## config.mk

```make
export PLATFORM = ihp-sg13g2
export DESIGN_NAME = ctrl_hazard_pipe
export DESIGN_NICKNAME = d
export VERILOG_FILES = /design/src/rtl/ctrl_hazard_pipe.sv
export SDC_FILE = /design/constraint.sdc
export NUM_CORES = 1
export LEC_CHECK = 0
export ABC_CLOCK_PERIOD_IN_PS = 1370
export BUFFER_PORTS_ARGS = -buffer_cell sg13g2_buf_4
export CAP_MARGIN = 20
export CORE_ASPECT_RATIO = 0.9
export CORE_MARGIN = 20
export CORE_UTILIZATION = 55
export CTS_CLUSTER_DIAMETER = 100
export CTS_CLUSTER_SIZE = 8
export DETAILED_ROUTE_END_ITERATION = 8
export GPL_TIMING_DRIVEN = 0
export HOLD_SLACK_MARGIN = 0.05
export PLACE_DENSITY = 0.87
export SLEW_MARGIN = 20
export SYNTH_ARGS = -nofsm -noshare
export SYNTH_HDL_FRONTEND = slang
export SYNTH_SLANG_ARGS = --single-unit
```

## constraint.sdc

```tcl
create_clock -name i_clk -period 1.37 [get_ports i_clk]
set_clock_uncertainty 0.05 [all_clocks]
set_input_delay 0.137 -clock i_clk [delete_from_list [all_inputs] [get_ports i_clk]]
set_output_delay 0.137 -clock i_clk [all_outputs]
set_load 0.005 [all_outputs]
```

## src/rtl/ctrl_hazard_pipe.sv

```systemverilog
// Pipelined control bundle for the 5-stage MIPS core: carries decode control through E/M/W
// and derives forwarding selects, load-use / branch-operand stalls and D/E flushes.
// Latency: D->E 1 cycle, D->M 2, D->W 3; forward/stall/flush outputs are combinational.
// Backpressure: i_MemStall freezes E/M/W and holds F/D; a hazard stall holds F/D and bubbles E.
//
// Ports:
//   i_clk, i_rst                  clock, asynchronous active-high reset
//   i_*D                          decode-stage control and register specifiers
//   i_MemStall                    data memory not ready, freeze everything
//   o_*E / o_*M / o_*W            registered stage control and resolved destinations
//   o_ForwardAE/BE                execute operand selects: 00 regfile, 01 W result, 10 M ALU result
//   o_ForwardAD/BD                branch comparator operand from the M ALU result
//   o_StallF/D, o_FlushD/E        fetch/decode hold and decode/execute clear
module ctrl_hazard_pipe (
  input  logic       i_clk,
  input  logic       i_rst,
  input  logic       i_RegWriteD,
  input  logic       i_MemWriteD,
  input  logic       i_ALUSrcD,
  input  logic       i_LoadD,
  input  logic       i_BranchD,
  input  logic       i_JumpRD,
  input  logic       i_PCSrcD,
  input  logic [1:0] i_MemtoRegD,
  input  logic [2:0] i_ALUControlD,
  input  logic [1:0] i_RegDstD,
  input  logic [4:0] i_RsD,
  input  logic [4:0] i_RtD,
  input  logic [4:0] i_RdD,
  input  logic       i_MemStall,
  output logic       o_RegWriteE,
  output logic       o_RegWriteM,
  output logic       o_RegWriteW,
  output logic [1:0] o_MemtoRegE,
  output logic [1:0] o_MemtoRegM,
  output logic [1:0] o_MemtoRegW,
  output logic       o_MemWriteE,
  output logic       o_MemWriteM,
  output logic [2:0] o_ALUControlE,
  output logic       o_ALUSrcE,
  output logic [4:0] o_WriteRegE,
  output logic [4:0] o_WriteRegM,
  output logic [4:0] o_WriteRegW,
  output logic [4:0] o_RsE,
  output logic [4:0] o_RtE,
  output logic [1:0] o_ForwardAE,
  output logic [1:0] o_ForwardBE,
  output logic       o_ForwardAD,
  output logic       o_ForwardBD,
  output logic       o_StallF,
  output logic       o_StallD,
  output logic       o_FlushD,
  output logic       o_FlushE
);

  // Stage register contents. An all-zero value of each is a bubble.
  typedef struct packed {
    logic       reg_write;
    logic [1:0] memto_reg;
    logic       mem_write;
    logic [2:0] alu_ctrl;
    logic       alu_src;
    logic       load;
    logic [4:0] write_reg;
    logic [4:0] rs;
    logic [4:0] rt;
  } e_stage_t;

  typedef struct packed {
    logic       reg_write;
    logic [1:0] memto_reg;
    logic       mem_write;
    logic       load;
    logic [4:0] write_reg;
  } m_stage_t;

  typedef struct packed {
    logic       reg_write;
    logic [1:0] memto_reg;
    logic [4:0] write_reg;
  } w_stage_t;

  e_stage_t e_q, e_d, e_cap;
  m_stage_t m_q, m_d;
  w_stage_t w_q, w_d;

  logic [4:0] write_reg_dec;
  logic       br_uses_rs;
  logic       br_uses_rt;
  logic       e_br_hit;
  logic       m_br_hit;
  logic       lw_stall;
  logic       br_stall;
  logic       hz_stall;

  // Operand-A/B select for the execute stage. M wins over W because it is the younger result.
  function automatic logic [1:0] fwd_sel(input logic [4:0] src, input m_stage_t m,
                                         input w_stage_t w);
    logic [1:0] sel;
    sel = 2'b00;
    if (src != 5'd0 && m.reg_write && m.write_reg == src) begin
      sel = 2'b10;
    end else if (src != 5'd0 && w.reg_write && w.write_reg == src) begin
      sel = 2'b01;
    end
    return sel;
  endfunction

  // Destination resolved once at D->E capture; RegDst 11 maps to $0, which never matches.
  always_comb begin
    case (i_RegDstD)
      2'b00:   write_reg_dec = i_RtD;
      2'b01:   write_reg_dec = i_RdD;
      2'b10:   write_reg_dec = 5'd31;
      default: write_reg_dec = 5'd0;
    endcase
  end

  always_comb begin
    e_cap           = '0;
    e_cap.reg_write = i_RegWriteD;
    e_cap.memto_reg = i_MemtoRegD;
    e_cap.mem_write = i_MemWriteD;
    e_cap.alu_ctrl  = i_ALUControlD;
    e_cap.alu_src   = i_ALUSrcD;
    e_cap.load      = i_LoadD;
    e_cap.write_reg = write_reg_dec;
    e_cap.rs        = i_RsD;
    e_cap.rt        = i_RtD;
  end

  // Hazard detection. A jr only reads rs; a branch compares rs and rt.
  always_comb begin
    br_uses_rs = i_BranchD | i_JumpRD;
    br_uses_rt = i_BranchD;

    lw_stall = e_q.load && (e_q.rt != 5'd0) &&
               ((e_q.rt == i_RsD) || (e_q.rt == i_RtD));

    // ALU producer in E: its result is not ready for the D-stage comparator yet.
    e_br_hit = e_q.reg_write && (e_q.write_reg != 5'd0) &&
               ((br_uses_rs && e_q.write_reg == i_RsD) ||
                (br_uses_rt && e_q.write_reg == i_RtD));

    // Load producer in M: data only arrives at W, so a second stall cycle is needed.
    m_br_hit = m_q.load && (m_q.write_reg != 5'd0) &&
               ((br_uses_rs && m_q.write_reg == i_RsD) ||
                (br_uses_rt && m_q.write_reg == i_RtD));

    br_stall = e_br_hit | m_br_hit;
    hz_stall = lw_stall | br_stall;
  end

  // Stage advance: freeze holds everything, a hazard stall slips a bubble into E.
  always_comb begin
    e_d = e_q;
    m_d = m_q;
    w_d = w_q;
    if (!i_MemStall) begin
      w_d.reg_write = m_q.reg_write;
      w_d.memto_reg = m_q.memto_reg;
      w_d.write_reg = m_q.write_reg;

      m_d.reg_write = e_q.reg_write;
      m_d.memto_reg = e_q.memto_reg;
      m_d.mem_write = e_q.mem_write;
      m_d.load      = e_q.load;
      m_d.write_reg = e_q.write_reg;

      if (hz_stall) begin
        e_d = '0;
      end else begin
        e_d = e_cap;
      end
    end
  end

  always_ff @(posedge i_clk or posedge i_rst) begin
    if (i_rst) begin
      e_q <= '0;
      m_q <= '0;
      w_q <= '0;
    end else begin
      e_q <= e_d;
      m_q <= m_d;
      w_q <= w_d;
    end
  end

  // Stall/flush priority: freeze, then hazard stall, then normal flow.
  // Held at zero while reset is asserted so the core sees a quiet control bundle.
  always_comb begin
    o_StallF = 1'b0;
    o_StallD = 1'b0;
    o_FlushD = 1'b0;
    o_FlushE = 1'b0;
    if (i_rst) begin
      o_StallF = 1'b0;
    end else if (i_MemStall) begin
      o_StallF = 1'b1;
      o_StallD = 1'b1;
    end else if (hz_stall) begin
      // A redirect from a stalled branch is dropped; it re-resolves next cycle.
      o_StallF = 1'b1;
      o_StallD = 1'b1;
      o_FlushE = 1'b1;
    end else begin
      o_FlushD = i_PCSrcD;
    end
  end

  always_comb begin
    o_ForwardAE = 2'b00;
    o_ForwardBE = 2'b00;
    o_ForwardAD = 1'b0;
    o_ForwardBD = 1'b0;
    if (!i_rst) begin
      o_ForwardAE = fwd_sel(e_q.rs, m_q, w_q);
      o_ForwardBE = fwd_sel(e_q.rt, m_q, w_q);
      o_ForwardAD = (i_RsD != 5'd0) && m_q.reg_write && (m_q.write_reg == i_RsD);
      o_ForwardBD = (i_RtD != 5'd0) && m_q.reg_write && (m_q.write_reg == i_RtD);
    end
  end

  assign o_RegWriteE   = e_q.reg_write;
  assign o_MemtoRegE   = e_q.memto_reg;
  assign o_MemWriteE   = e_q.mem_write;
  assign o_ALUControlE = e_q.alu_ctrl;
  assign o_ALUSrcE     = e_q.alu_src;
  assign o_WriteRegE   = e_q.write_reg;
  assign o_RsE         = e_q.rs;
  assign o_RtE         = e_q.rt;

  assign o_RegWriteM   = m_q.reg_write;
  assign o_MemtoRegM   = m_q.memto_reg;
  assign o_MemWriteM   = m_q.mem_write;
  assign o_WriteRegM   = m_q.write_reg;

  assign o_RegWriteW   = w_q.reg_write;
  assign o_MemtoRegW   = w_q.memto_reg;
  assign o_WriteRegW   = w_q.write_reg;

endmodule

```

# After elaboration in Yosys (flattened, before gate mapping)

Cells that the tools add are included.

Bits in registers: 42
Bits of input ports: 32
Output and inout port bits: 50
Logic and storage cells: 82

Equality and inequality tests: 12
Multiplexer cells: 18
Bitwise logic cells: 3
Reduce and logical (&&, ||, !) cells: 32

Operators by type and width:

| kind                                                 | count |
|---|---|
| equality test 5 bit                                  | 10 |
| nonzero test 5 bit                                   | 6 |
| two-way mux 24 bit                                   | 1 |
| logical AND 1 bit                                    | 22 |
| case mux 5 bit (3 select lines)                      | 1 |
| two-way mux 1 bit                                    | 12 |
| two-way mux 2 bit                                    | 4 |
| logical OR 1 bit                                     | 3 |
| OR 1 bit                                             | 3 |
| equality test 2 x 1 -> 1 bit (second input constant) | 1 |
| equality test 2 bit (second input constant)          | 1 |
| zero test 2 bit                                      | 1 |

# Longest topological paths before layout

Gate-level depths: netlist (run 1).

Depth in word-level cells: 9
Gate-level depth with buffers: 9
Gate-level depth less buffers: 6

# Least setup slack after synthesis (run 1)

Ideal clock, no wire load.

Kind: register to output
Start point: reg m_q, in the netlist o_WriteRegM[4]
End point: out o_StallF
Arrival time: 1109 ps
Required time: 1183 ps
Slack: 74 ps
Stages on the path, launching flop included: 10
Buffers on the path: 3
Cell sequence: dfrbpq_1 -> buf_16 -> xor2_1 -> nor3_2 -> nand3_1 -> or2_1 -> buf_8 -> and3_1 -> a21oi_1 -> buf_1

Word-level cells in the longest chain between the ends: 9
Elaborated cells on any way between the ends: 13
Those cells by class: 2 x eq/ne; 3 x mux; 2 x bitwise; 6 x reduce/logical

Ends and longest elaborated chain:

| what                                   | line     | text |
|---|---|---|
| from (decl)                            | 84       | `m_stage_t m_q, m_d;` |
| from (signal assigned)                 | 185      | `m_q <= m_d;` |
| equality test 5 bit (on tied branches) | 147, 148 |  |
| logical AND 1 bit (on tied branches)   | 147, 148 |  |
| logical OR 1 bit                       | 147      | `((br_uses_rs && m_q.write_reg == i_RsD) \|\|` |
| logical AND 1 bit (*)                  | 146      | `m_br_hit = m_q.load && (m_q.write_reg != 5'd0) &&` |
| OR 1 bit (*)                           | 150      | `br_stall = e_br_hit \| m_br_hit;` |
| OR 1 bit (*)                           | 151      | `hz_stall = lw_stall \| br_stall;` |
| two-way mux 1 bit (*) (3 in series)    | -        |  |
| to (decl)                              | 50       | `output logic o_StallF,` |

Mark *: on every way between the ends. The rest lies on a longest branch, timed or not.

# Worst setup path in the final report (run 1)

Start point: reg m_q, in the netlist o_WriteRegM[4]
End point: out o_FlushD

Word-level cells in the longest chain between the ends: 9
Elaborated cells on any way between the ends: 13
Those cells by class: 2 x eq/ne; 3 x mux; 2 x bitwise; 6 x reduce/logical

Ends and longest elaborated chain:

| what                                   | line     | text |
|---|---|---|
| equality test 5 bit (on tied branches) | 147, 148 |  |
| logical AND 1 bit (on tied branches)   | 147, 148 |  |
| logical OR 1 bit                       | 147      |  |
| logical AND 1 bit (*)                  | 146      |  |
| OR 1 bit (*)                           | 150      |  |
| OR 1 bit (*)                           | 151      |  |
| two-way mux 1 bit (*)                  | 202      | `end else if (hz_stall) begin` |
| two-way mux 1 bit (*)                  | 199      | `end else if (i_MemStall) begin` |
| two-way mux 1 bit (*)                  | 197      | `if (i_rst) begin` |
| to (decl)                              | 52       | `output logic o_FlushD,` |

Marked as above.

==> key figures, run 1 <==
Final layout
  – Reg area: 2083 sq um
  – Diode count: 0
  – Layout Nets: 500
  – Final Instance Area: 7546 sq um
  – Commonest non-fill, non-tap cells in the layout: buf_4, buf_1, nand2_1
  – Commonest non-fill, non-tap cell in the layout: buf_4
  – Share of layout cells above drive strength 1: 0.3581
  – Layout area overhead: 41.75%
  – Multi-input logic area: 2547 sq um
  – # fillers: 295

Place
  – Placed Area: 6630 sq um
  – IO Port Bufs: 80
  – Final estimated routing congestion in global placement: 0.5408
  – DPL Wire Length: 9979 um

Global routing
  – Initial antenna violation count: 0
  – Total track usage: 0.1026
  – Global-route wire length before repair: 21650 um
  – Largest net degree at the start of global routing: 9
  – Vias in the first global route: 2984
  – Congestion Overflow GR: 0

Clock network
  – Clock tree from TritonCTS: built
  – Total CTS buffers: 9
  – Sink Count: 42
  – CTS max path bufs: 2
  – Root Driver: buf_4
  – CTS clock-pin slew for the worst setup and hold paths: 0.06 ns
  – H-tree depth: 3
  – Worst-Skew Late Latency: 0.24 ns

Job
  – MaxCap Viol Count: 0

STA
  – Max-slew violation count: 0
  – Max-fanout violation count: 0
  – Final Cycle Share: 1.163
  – RSZ-0062 raised after global routing: yes
  – Final hold violations: 0
  – Setup ws final: -0.2227 ns
  – Slew @ Worst Pin: 0.2863 ns
  – Final setup violation count: 33
  – Fin crit period: 1.593 ns
  – FMAX: 0.6279 GHz
  – Slew margin rel.: 0.8858
  – WHS: 0.08896 ns

Worst setup path
  – Critical Setup Path Class: reg2out
  – Worst path max stage delay: 0.24 ns
  – CP max FO: 4
  – WP buf/inv: 3
  – Slowest stage cell, crit path: dfrbpq_2
  – Critical path data required time: 1.18 ns
  – Crit. path cell count: 9
  – FF-to-FF End: o_RsE[1]$_DFFE_PP0N_
  – Reg2reg start: o_WriteRegM[4]$_DFFE_PP0N_
  – R2R Setup Slk: -0.22 ns
  – CP Cell Sequence: buf_2 -> xor2_1 -> nor3_2 -> nand3_1 -> buf_4 -> a21oi_2 -> nor2_2 -> and4_1 -> buf_8
  – Crit path DAT: 1.41 ns
  – Crit. End Element: output pin
  – Kind of start point of the critical path: register
  – Top delay family on crit path: simple AND/OR/NAND/NOR gates
  – Register-to-Register Path Depth: 10

Logic synthesis
  – Flops & latches, synth: 42
  – Synth Cell Area: 5323 sq um
  – Top_reg_cell synth: dfrbpq_1
  – Yosys warnings: 1
  – Syn_area_per_cell: 17.23 sq um
  – Netlist cell types: 33
  – Cells after synthesis: 309
  – Syn_nets: 341
  – Seq/Total Area, Yosys: 0.3865

Routing
  – WL per Instance: 33.64 um
  – DR iter-0 viols: 272
  – Metal2 WL: 7543 um
  – Routed Wire Length: 15880 um
  – Detail Route Antenna Nets: 0
  – Residual DRC: 0
  – Pre-Repair DR Iteration Count: 6
  – Metal3 wire len: 6603 um
  – DR vias: 3132
  – Vias per std cell: 6.636
  – Metal4 WL: 1570 um

Outcome
  – Failing checks: negative setup slack
  – Status: finished, violations left

Min path
  – Hold Path Stages: 3
  – Hold Crit Start: i_RtD[3]
  – Hold path endpoint: o_RtE[3]$_DFFE_PP0N_
  – Min-delay worst type: in2reg

Pwr
  – Peak supply drop: 6541 uV
  – Total power draw: 3.834 mW
  – Leak: 174.1 nW
  – Pwr Density: 508.1 nW/um^2

Floorplanning
  – Die area: 19160 sq um
  – Die width: 143.7 um
  – Ports: 82
  – Number of tapcells: 0
  – Cell row count: 23
  – Initial core utilization: 0.5933
  – CORE AREA: 8972 sq um
  – Die Span Y: 133.3 um
[cell type report]
class	count	share of cell area
repair buffers	154	0.2794
clock inverters	6	0.004328
flip-flops and latches	42	0.2760
clock buffers	9	0.01731
plain buffers	46	0.08367
inverters	2	0.001683
multi-input cells	213	0.3376
[logic make-up (layout without fill, tap and decap cells)]
kind of cell / Yosys count / count (layout) / synth area share
flip-flops: 42 / 42 / 0.3865
AND/OR/NAND/NOR: 110 / 110 / 0.1967
XOR/XNOR: 50 / 50 / 0.1363
buffers and inverters: 54 / 217 / 0.1561
AO/OA/AOI/OAI: 35 / 35 / 0.06237
multiplexers: 18 / 18 / 0.06203
[timing repair]
| item | in CTS | in global routing |
|---|---|---|
| gates resized for setup | 46 | 30 |
| hold endpoints to repair | 10 | 1 |
| hold buffers | 10 | 1 |
| setup buffers | 27 | 16 |
| pin swaps | 24 | 43 |
| setup endpoints to repair | 28 | 32 |
[sequential cells by signal, indices dropped and copies added, names as in the netlist, 2 cells and up]
name,flops
o_RsE,5
o_RtE,5
o_WriteRegE,5
o_WriteRegM,5
o_WriteRegW,5
o_ALUControlE,3
o_MemtoRegE,2
o_MemtoRegM,2
o_MemtoRegW,2
[how the worst max path moves through the flow]
stage	startpoint	end	slack [ns]
2_1_floorplan	o_WriteRegM[4]$_DFFE_PP0N_	o_StallF	0.07
3_3_place_gp	i_rst	o_ForwardBD	-0.58
3_5_place_dp	o_WriteRegM[4]$_DFFE_PP0N_	e_q[15]$_DFFE_PP0N_	-0.19
4_1_cts	o_WriteRegM[0]$_DFFE_PP0N_	o_StallF	-0.16
5_1_grt	o_WriteRegM[1]$_DFFE_PP0N_	o_RsE[1]$_DFFE_PP0N_	-0.27
6_report	o_WriteRegM[4]$_DFFE_PP0N_	o_FlushD	-0.22
[report_power, final]
part / internal [mW] / switching, mW
combinational: 0.708 / 0.475
sequential: 1.89 / 0.160
clock: 0.256 / 0.341
total: 2.86 / 0.976
[layer usage]
metal	global-route usage	vias to the layer above	share of wire
Metal5	0	-	0.010
Metal1	-	1397	-
Metal3	0.1551	227	0.42
Metal4	0.01728	30	0.099
Metal2	0.2499	1478	0.48
[per-stage QoR]
stage	setup TNS, ns	setup WS [ns]	util	cells
CTS	-1.063	-0.1569	0.8022	456
detailed placement	-3.290	-0.1851	0.7389	409
finish	-4.196	-0.2227	0.8411	472
global route	-5.955	-0.2709	0.8411	472
floorplan	0	0.07444	-	309
global placement	-9.510	-0.5833	0.7228	389
[tightest hold or removal path, delay by kind of cell]
kind                   cells  cell delay [ns]
and+or+nand+nor            1             0.05
buffers and inverters      1             0.08
AOI/OAI and AO/OA          1             0.07
[cell usage after synthesis (2+ instances only)]
library cell	n	area share
xnor2_1	27	0.074
nor2_1	8	0.011
dfrbpq_1	42	0.39
buf_16	9	0.077
and2_1	3	0.0051
nand4_1	28	0.057
or2_1	2	0.0034
buf_4	4	0.011
buf_1	33	0.045
nor3_1	5	0.0085
a21oi_1	2	0.0034
nand2_1	33	0.045
nor4_2	2	0.0082
mux2_2	2	0.0075
buf_2	2	0.0034
nand3_1	8	0.014
buf_8	4	0.018
mux2_1	16	0.055
nor4_1	9	0.018
nor2b_1	5	0.0085
o21ai_1	30	0.051
xor2_1	23	0.063
a21oi_2	2	0.0055
Power figures use the tool's default switching activity.
==> run 2: changes to the inputs <==
CELL_PAD_IN_SITES_DETAIL_PLACEMENT = 1   (was unset)
CELL_PAD_IN_SITES_GLOBAL_PLACEMENT = 1   (was unset)
CORE_UTILIZATION = 43   (was 55)
PLACE_DENSITY = 0.86   (was 0.87)
==> key figures, run 2 (same netlist as run 1, synthesis figures left out) <==
STA
  – Slew margin rel.: 0.8901 (+0.004313)
  – Final hold violations: 0 (unchanged)
  – Final Cycle Share: 1.217 (+0.05405)
  – Final setup violation count: 34 (+3.0%)
  – Max-slew violation count: 0 (unchanged)
  – FMAX: 0.6000 GHz (-4.4%)
  – RSZ-0062 raised after global routing: yes
  – Setup TNS: -6.266 ns (-2.071 ns)
  – Max-fanout violation count: 0 (unchanged)
  – Fin crit period: 1.667 ns (+0.07404 ns)
  – Setup ws final: -0.2967 ns (-0.07405 ns)
  – Slew @ Worst Pin: 0.2755 ns (-0.01082 ns)

Final layout
  – Commonest non-fill, non-tap cell in the layout: buf_4
  – Layout Nets: 505 (+1.0%)
  – Share of layout cells above drive strength 1: 0.3585 (+0.0004397)
  – Commonest non-fill, non-tap cells in the layout: buf_4, buf_1, nand2_1
  – Multi-input logic area: 2547 sq um (unchanged)
  – # fillers: 758 (+160%)
  – Layout area overhead: 45.23%
  – Reg area: 2083 sq um (unchanged)
  – Diode count: 0 (unchanged)

Worst setup path
  – Slowest stage cell, crit path: dfrbpq_2
  – Crit path DAT: 1.48 ns (+0.07 ns)
  – CP startpoint: o_WriteRegM[0]$_DFFE_PP0N_
  – Critical path data required time: 1.18 ns (about the same)
  – CP max FO: 4 (unchanged)
  – Worst path max stage delay: 0.23 ns (about the same)
  – Kind of start point of the critical path: register
  – Register-to-Register Path Depth: 11 (+1)
  – FF-to-FF End: e_q[15]$_DFFE_PP0N_
  – Crit. End Element: output pin
  – Top delay family on crit path: simple AND/OR/NAND/NOR gates
  – WP buf/inv: 3 (unchanged)
  – R2R Setup Slk: -0.30 ns (-0.07 ns)
  – Reg2reg start: o_WriteRegE[3]$_DFFE_PP0N_
  – CP Cell Sequence: buf_2 -> xor2_1 -> nor3_2 -> nand3_1 -> a21oi_2 -> nor2_2 -> a21oi_2 -> buf_2 -> buf_8
  – Critical Setup Path Class: reg2out

Floorplanning
  – Cell row count: 27 (+17%)
  – Ports: 82 (unchanged)
  – Initial core utilization: 0.4454 (-0.1480)
  – Die width: 157.3 um (+9.4%)
  – CORE AREA: 11950 sq um (+33%)
  – Die Span Y: 145.6 um (+9.2%)
  – Number of tapcells: 0 (unchanged)
  – Die area: 22890 sq um (+19%)

Clock network
  – Root Driver: buf_4
  – CTS clock-pin slew for the worst setup and hold paths: 0.06 ns (about the same)
  – H-tree depth: 3 (unchanged)
  – Total CTS buffers: 9 (unchanged)
  – Worst-Skew Late Latency: 0.26 ns (+0.02 ns)
  – CTS max path bufs: 2 (unchanged)
  – Sink Count: 42 (unchanged)
  – Clock tree from TritonCTS: built

Job
  – MaxCap Viol Count: 0 (unchanged)

Global routing
  – Vias in the first global route: 3088 (+3.5%)
  – Initial antenna violation count: 0 (unchanged)
  – Largest net degree at the start of global routing: 9 (unchanged)
  – Congestion Overflow GR: 0 (unchanged)
  – Global-route wire length before repair: 25260 um (+17%)
  – Total track usage: 0.1023 (-0.0003000)

Min path
  – Hold path endpoint: o_RtE[0]$_DFFE_PP0N_
  – Hold Path Stages: 3 (unchanged)
  – Min-delay worst type: in2reg
  – Hold Crit Start: i_RtD[0]

Place
  – Final estimated routing congestion in global placement: 0.5168 (-4.4%)
  – Place WS: -0.1957 ns (-0.01063 ns)
  – IO Port Bufs: 80 (unchanged)
  – DPL Wire Length: 10930 um (+9.5%)

Outcome
  – Failing checks: negative setup slack
  – Status: finished, violations left

Pwr
  – Leak: 285.1 nW (+64%)
  – Peak supply drop: 7448 uV (+14%)
  – Sw power: 1.031 mW (+5.6%)
  – Pwr Density: 503.5 nW/um^2 (-0.91%)
  – Switching share of power: 0.2650 (+0.01031)
  – Logic gate share of total power: 0.313 (+0.004)
  – P_int: 2.861 mW (+0.11%)
  – Clk pwr share: 0.155 (about the same)
  – Sequential power share: 0.532 (-0.003)
  – Total power draw: 3.892 mW (+1.5%)

Routing
  – Pre-Repair DR Iteration Count: 4 (-2)
  – Routed Wire Length: 18650 um (+17%)
  – DR vias: 3146 (+0.45%)
  – Residual DRC: 0 (unchanged)
  – WL per Instance: 39.09 um (+16%)
  – Vias per std cell: 6.595 (-0.61%)
  – DR iter-0 viols: 281 (+3.3%)
  – Detail Route Antenna Nets: 0 (unchanged)
## run 2: cell count changes in the layout (fill, tap and decap cells not counted), sizes merged
| cell | previous run | this run |
|---|---|---|
| buf | 198 | 205 |
| dlygate4sd3 | 11 | 9 |
## run 2: power groups by stage
| stage | Sequential [mW] | Clock [mW] | Combinational (mW) |
|---|---|---|---|
| after floorplan | 2.00 | 0 | 0.603 |
| after global placement | 2.05 | 0 | 0.978 |
| after detailed placement | 2.05 | 0 | 1.03 |
| after CTS | 2.05 | 0.574 | 1.12 |
| after global routing | 2.08 | 0.663 | 1.29 |
| final | 2.07 | 0.603 | 1.22 |
## run 2: layout make-up
class,instances,area share
Buffer,46,0.08003
Inverter,2,0.001643
Sequential cell,42,0.2694
Clock buffer,9,0.01690
Timing Repair Buffer,159,0.2983
Multi-Input combinational cell,213,0.3295
Clock inverter,6,0.004224
## run 2: tightest hold or removal path, cell delays in order
cell and delay [ns]:
buf_4 0.09, nand4_1 0.06, o21ai_1 0.06
## run 2: how the worst max path moves through the flow
stage                                 to  slack [ns]  cells past startpoint
floorplan                       o_StallF        0.07                      9
global placement             o_ForwardAD       -0.63                      5
detailed placement  o_RtE[3]$_DFFE_PP0N_       -0.20                      9
CTS                             o_StallD       -0.20                      9
global route         e_q[15]$_DFFE_PP0N_       -0.43                     11
finish                          o_StallD       -0.30                      9
## run 2: per-stage QoR
step / hold slack [ns] / utilization / instances / instance area [sq um]
floorplan: 0.2018 / - / 309 / 5323
global placement: 0.2283 / 0.5425 / 389 / 6485
detailed placement: 0.2445 / 0.5546 / 409 / 6630
CTS: 0.05000 / 0.6249 / 466 / 7470
global route: 0.05096 / 0.6468 / 477 / 7731
finish: 0.05882 / 0.6468 / 477 / 7731
## run 2: metal layers
layer	global-route usage	up-vias	routed length (um)
Metal1	-	1405	-
Metal2	0.2661	1525	9311
Metal3	0.1412	216	7161
Metal4	0.01664	0	2173
Metal5	0	-	0
## run 2: timing repair
item                                    4_1_cts  5_1_grt
gates resized for setup                      71       24
pin swaps                                    35       41
hold buffers                                  8        1
setup buffers                                42       14
hold endpoints to repair                      8        1
endpoints found under the setup margin       28       34
==> run 3: changes to the inputs <==
SKIP_LAST_GASP = 1   (was unset)
==> key figures, run 3 (same netlist as run 1, synthesis figures left out) <==
Outcome
  – Status: finished, violations left
  – Failing checks: negative setup slack

Worst setup path
  – WP buf/inv: 3 (unchanged)
  – CP max FO: 7 (+3)
  – Critical Setup Path Class: reg2out
  – Top delay family on crit path: simple AND/OR/NAND/NOR gates
  – Kind of start point of the critical path: register
  – Critical path data required time: 1.18 ns (about the same)
  – CP most frequent cell: buf_8
  – Register-to-Register Path Depth: 12 (+1)
  – Crit path DAT: 1.52 ns (+0.04 ns)
  – CP startpoint: o_WriteRegE[1]$_DFFE_PP0N_
  – Crit. End Element: output pin
  – Setup crit end: o_StallD
  – CP Cell Sequence: xor2_1 -> nor4_2 -> nand3_1 -> a21o_1 -> buf_8 -> and3_1 -> a21oi_2 -> buf_2 -> buf_8
  – R2R Setup Slk: -0.30 ns (about the same)
  – Crit. path cell count: 9 (unchanged)
  – Slowest stage cell, crit path: dfrbpq_2
  – FF-to-FF End: e_q[15]$_DFFE_PP0N_
  – Worst path max stage delay: 0.23 ns (about the same)
  – Reg2reg start: o_WriteRegM[0]$_DFFE_PP0N_

STA
  – Fin crit period: 1.703 ns (+0.03614 ns)
  – RSZ-0062 raised after global routing: yes
  – Max-slew violation count: 0 (unchanged)
  – Slew @ Worst Pin: 0.2923 ns (+0.01678 ns)
  – FMAX: 0.5872 GHz (-2.1%)
  – Final Cycle Share: 1.243 (+0.02638)
  – WHS: 0.06762 ns (+0.008804 ns)
  – Final setup violation count: 34 (unchanged)
  – Setup ws final: -0.3329 ns (-0.03614 ns)
  – Max-fanout violation count: 0 (unchanged)
  – Final hold violations: 0 (unchanged)
  – Slew margin rel.: 0.8834 (-0.006690)
  – Setup TNS: -5.783 ns (+0.4834 ns)

Routing
  – Metal3 wire len: 6966 um (-2.7%)
  – Routed Wire Length: 17990 um (-3.5%)
  – DR vias: 3094 (-1.7%)
  – Metal2 WL: 9277 um (-0.37%)
  – Vias per std cell: 6.500 (-1.4%)
  – Detail Route Antenna Nets: 0 (unchanged)
  – WL per Instance: 37.79 um (-3.3%)
  – Residual DRC: 0 (unchanged)
  – Pre-Repair DR Iteration Count: 5 (+1)
  – DR iter-0 viols: 281 (unchanged)
  – Metal4 WL: 1679 um (-23%)

Floorplanning
  – CORE AREA: 11950 sq um (unchanged)
  – Number of tapcells: 0 (unchanged)
  – Die area: 22890 sq um (unchanged)
  – Initial core utilization: 0.4454 (unchanged)
  – Cell row count: 27 (unchanged)
  – Ports: 82 (unchanged)
  – Die Span Y: 145.6 um (unchanged)
  – Die width: 157.3 um (unchanged)

Place
  – Inst Count DP: 409 (unchanged)
  – Placed Area: 6630 sq um (unchanged)
  – Place WS: -0.1957 ns (unchanged)
  – IO Port Bufs: 80 (unchanged)
  – Final estimated routing congestion in global placement: 0.5168 (unchanged)
  – DPL Wire Length: 10930 um (unchanged)

Final layout
  – Layout Nets: 504 (-0.20%)
  – Layout area overhead: 42.91%
  – Share of layout cells above drive strength 1: 0.3550 (-0.003449)
  – Commonest non-fill, non-tap cell in the layout: buf_4
  – Diode count: 0 (unchanged)
  – Final Instance Area: 7608 sq um (-1.6%)
  – Layout Cells excl Fill: 476 (-0.21%)
  – Commonest non-fill, non-tap cells in the layout: buf_4, buf_1, nand2_1
  – # fillers: 770 (+1.6%)

Pwr
  – P_int: 2.847 mW (-0.49%)
  – Switching share of power: 0.2611 (-0.003855)
  – Pwr Density: 506.5 nW/um^2 (+0.60%)
  – Leak: 289.9 nW (+1.7%)
  – Sequential power share: 0.536 (+0.004)
  – Clk pwr share: 0.153 (-0.002)
  – Sw power: 1.006 mW (-2.4%)
  – Logic gate share of total power: 0.311 (-0.002)
  – Peak supply drop: 6212 uV (-17%)

Clock network
  – H-tree depth: 3 (unchanged)
  – CTS clock-pin slew for the worst setup and hold paths: 0.05 ns (about the same)
  – CTS max path bufs: 2 (unchanged)
  – Clock tree from TritonCTS: built
  – Root Driver: buf_4
  – Total CTS buffers: 9 (unchanged)
  – Worst-Skew Late Latency: 0.24 ns (-0.02 ns)
  – Sink Count: 42 (unchanged)

Job
  – MaxCap Viol Count: 0 (unchanged)

Global routing
  – Global-route wire length before repair: 24700 um (-2.2%)
  – Congestion Overflow GR: 0 (unchanged)
  – Total track usage: 0.09912 (-0.003223)
  – Vias in the first global route: 3060 (-0.91%)
  – Initial antenna violation count: 0 (unchanged)
  – Largest net degree at the start of global routing: 9 (unchanged)

Min path
  – Min-delay worst type: in2reg
  – Hold Path Stages: 3 (unchanged)
## run 3: power groups by stage
stage               logic (mW)  registers [mW]  clock network, mW
floorplan                0.603            2.00                  0
global placement         0.978            2.05                  0
detailed placement        1.03            2.05                  0
CTS                       1.12            2.05              0.574
global route              1.27            2.08              0.640
finish                    1.20            2.07              0.589
## run 3: repair_timing
action                                 CTS  global route
gates resized for setup                 69            22
endpoints found under the hold margin    8             0
hold buffers                             8             0
pin swaps                               34            40
setup endpoints to repair               28            34
setup buffers                           42            16
## run 3: metrics by stage
stage                       util  power [mW]
after detailed placement  0.5546       3.076
after CTS                 0.6246       3.738
after floorplan                -       2.607
after global placement    0.5425       3.025
after global routing      0.6365       3.986
final                     0.6365       3.853
## run 3: worst min path at each step
stage | start | to | slack (ns)
after floorplan | i_LoadD | e_q[15]$_DFFE_PP0N_ | 0.20
after global placement | o_ALUControlE[0]$_DFFE_PP0N_ | o_ALUControlE[0]$_DFFE_PP0N_ | 0.23
after detailed placement | o_ALUControlE[0]$_DFFE_PP0N_ | o_ALUControlE[0]$_DFFE_PP0N_ | 0.24
after CTS | i_MemWriteD | o_MemWriteE$_DFFE_PP0N_ | 0.05
after global routing | i_MemWriteD | o_MemWriteE$_DFFE_PP0N_ | 0.05
final | i_MemWriteD | o_MemWriteE$_DFFE_PP0N_ | 0.07
## run 3: routing by layer
layer | track usage | share of wire | vias up
Metal5 | 0 | 0.0036 | -
Metal3 | 0.1411 | 0.39 | 194
Metal4 | 0.008810 | 0.093 | 8
Metal1 | - | - | 1410
Metal2 | 0.2596 | 0.52 | 1482
## run 3: worst min-delay path: cells and delay by family
kind | cells | cell delay (ns)
AOI/OAI and AO/OA | 1 | 0.06
and+or+nand+nor | 1 | 0.06
buffers and inverters | 1 | 0.06
## run 3: layout make-up
| class | instances | area (sq um) | share of cell area |
|---|---|---|---|
| clock inverter | 6 | 32.66 | 0.004293 |
| buffer | 46 | 609.6 | 0.08013 |
| timing repair buffer | 158 | 2190 | 0.2879 |
| sequential | 42 | 2085 | 0.2740 |
| clock buffer | 9 | 130.6 | 0.01717 |
| inverter | 2 | 12.70 | 0.001669 |
| multi-input combinational | 213 | 2547 | 0.3348 |
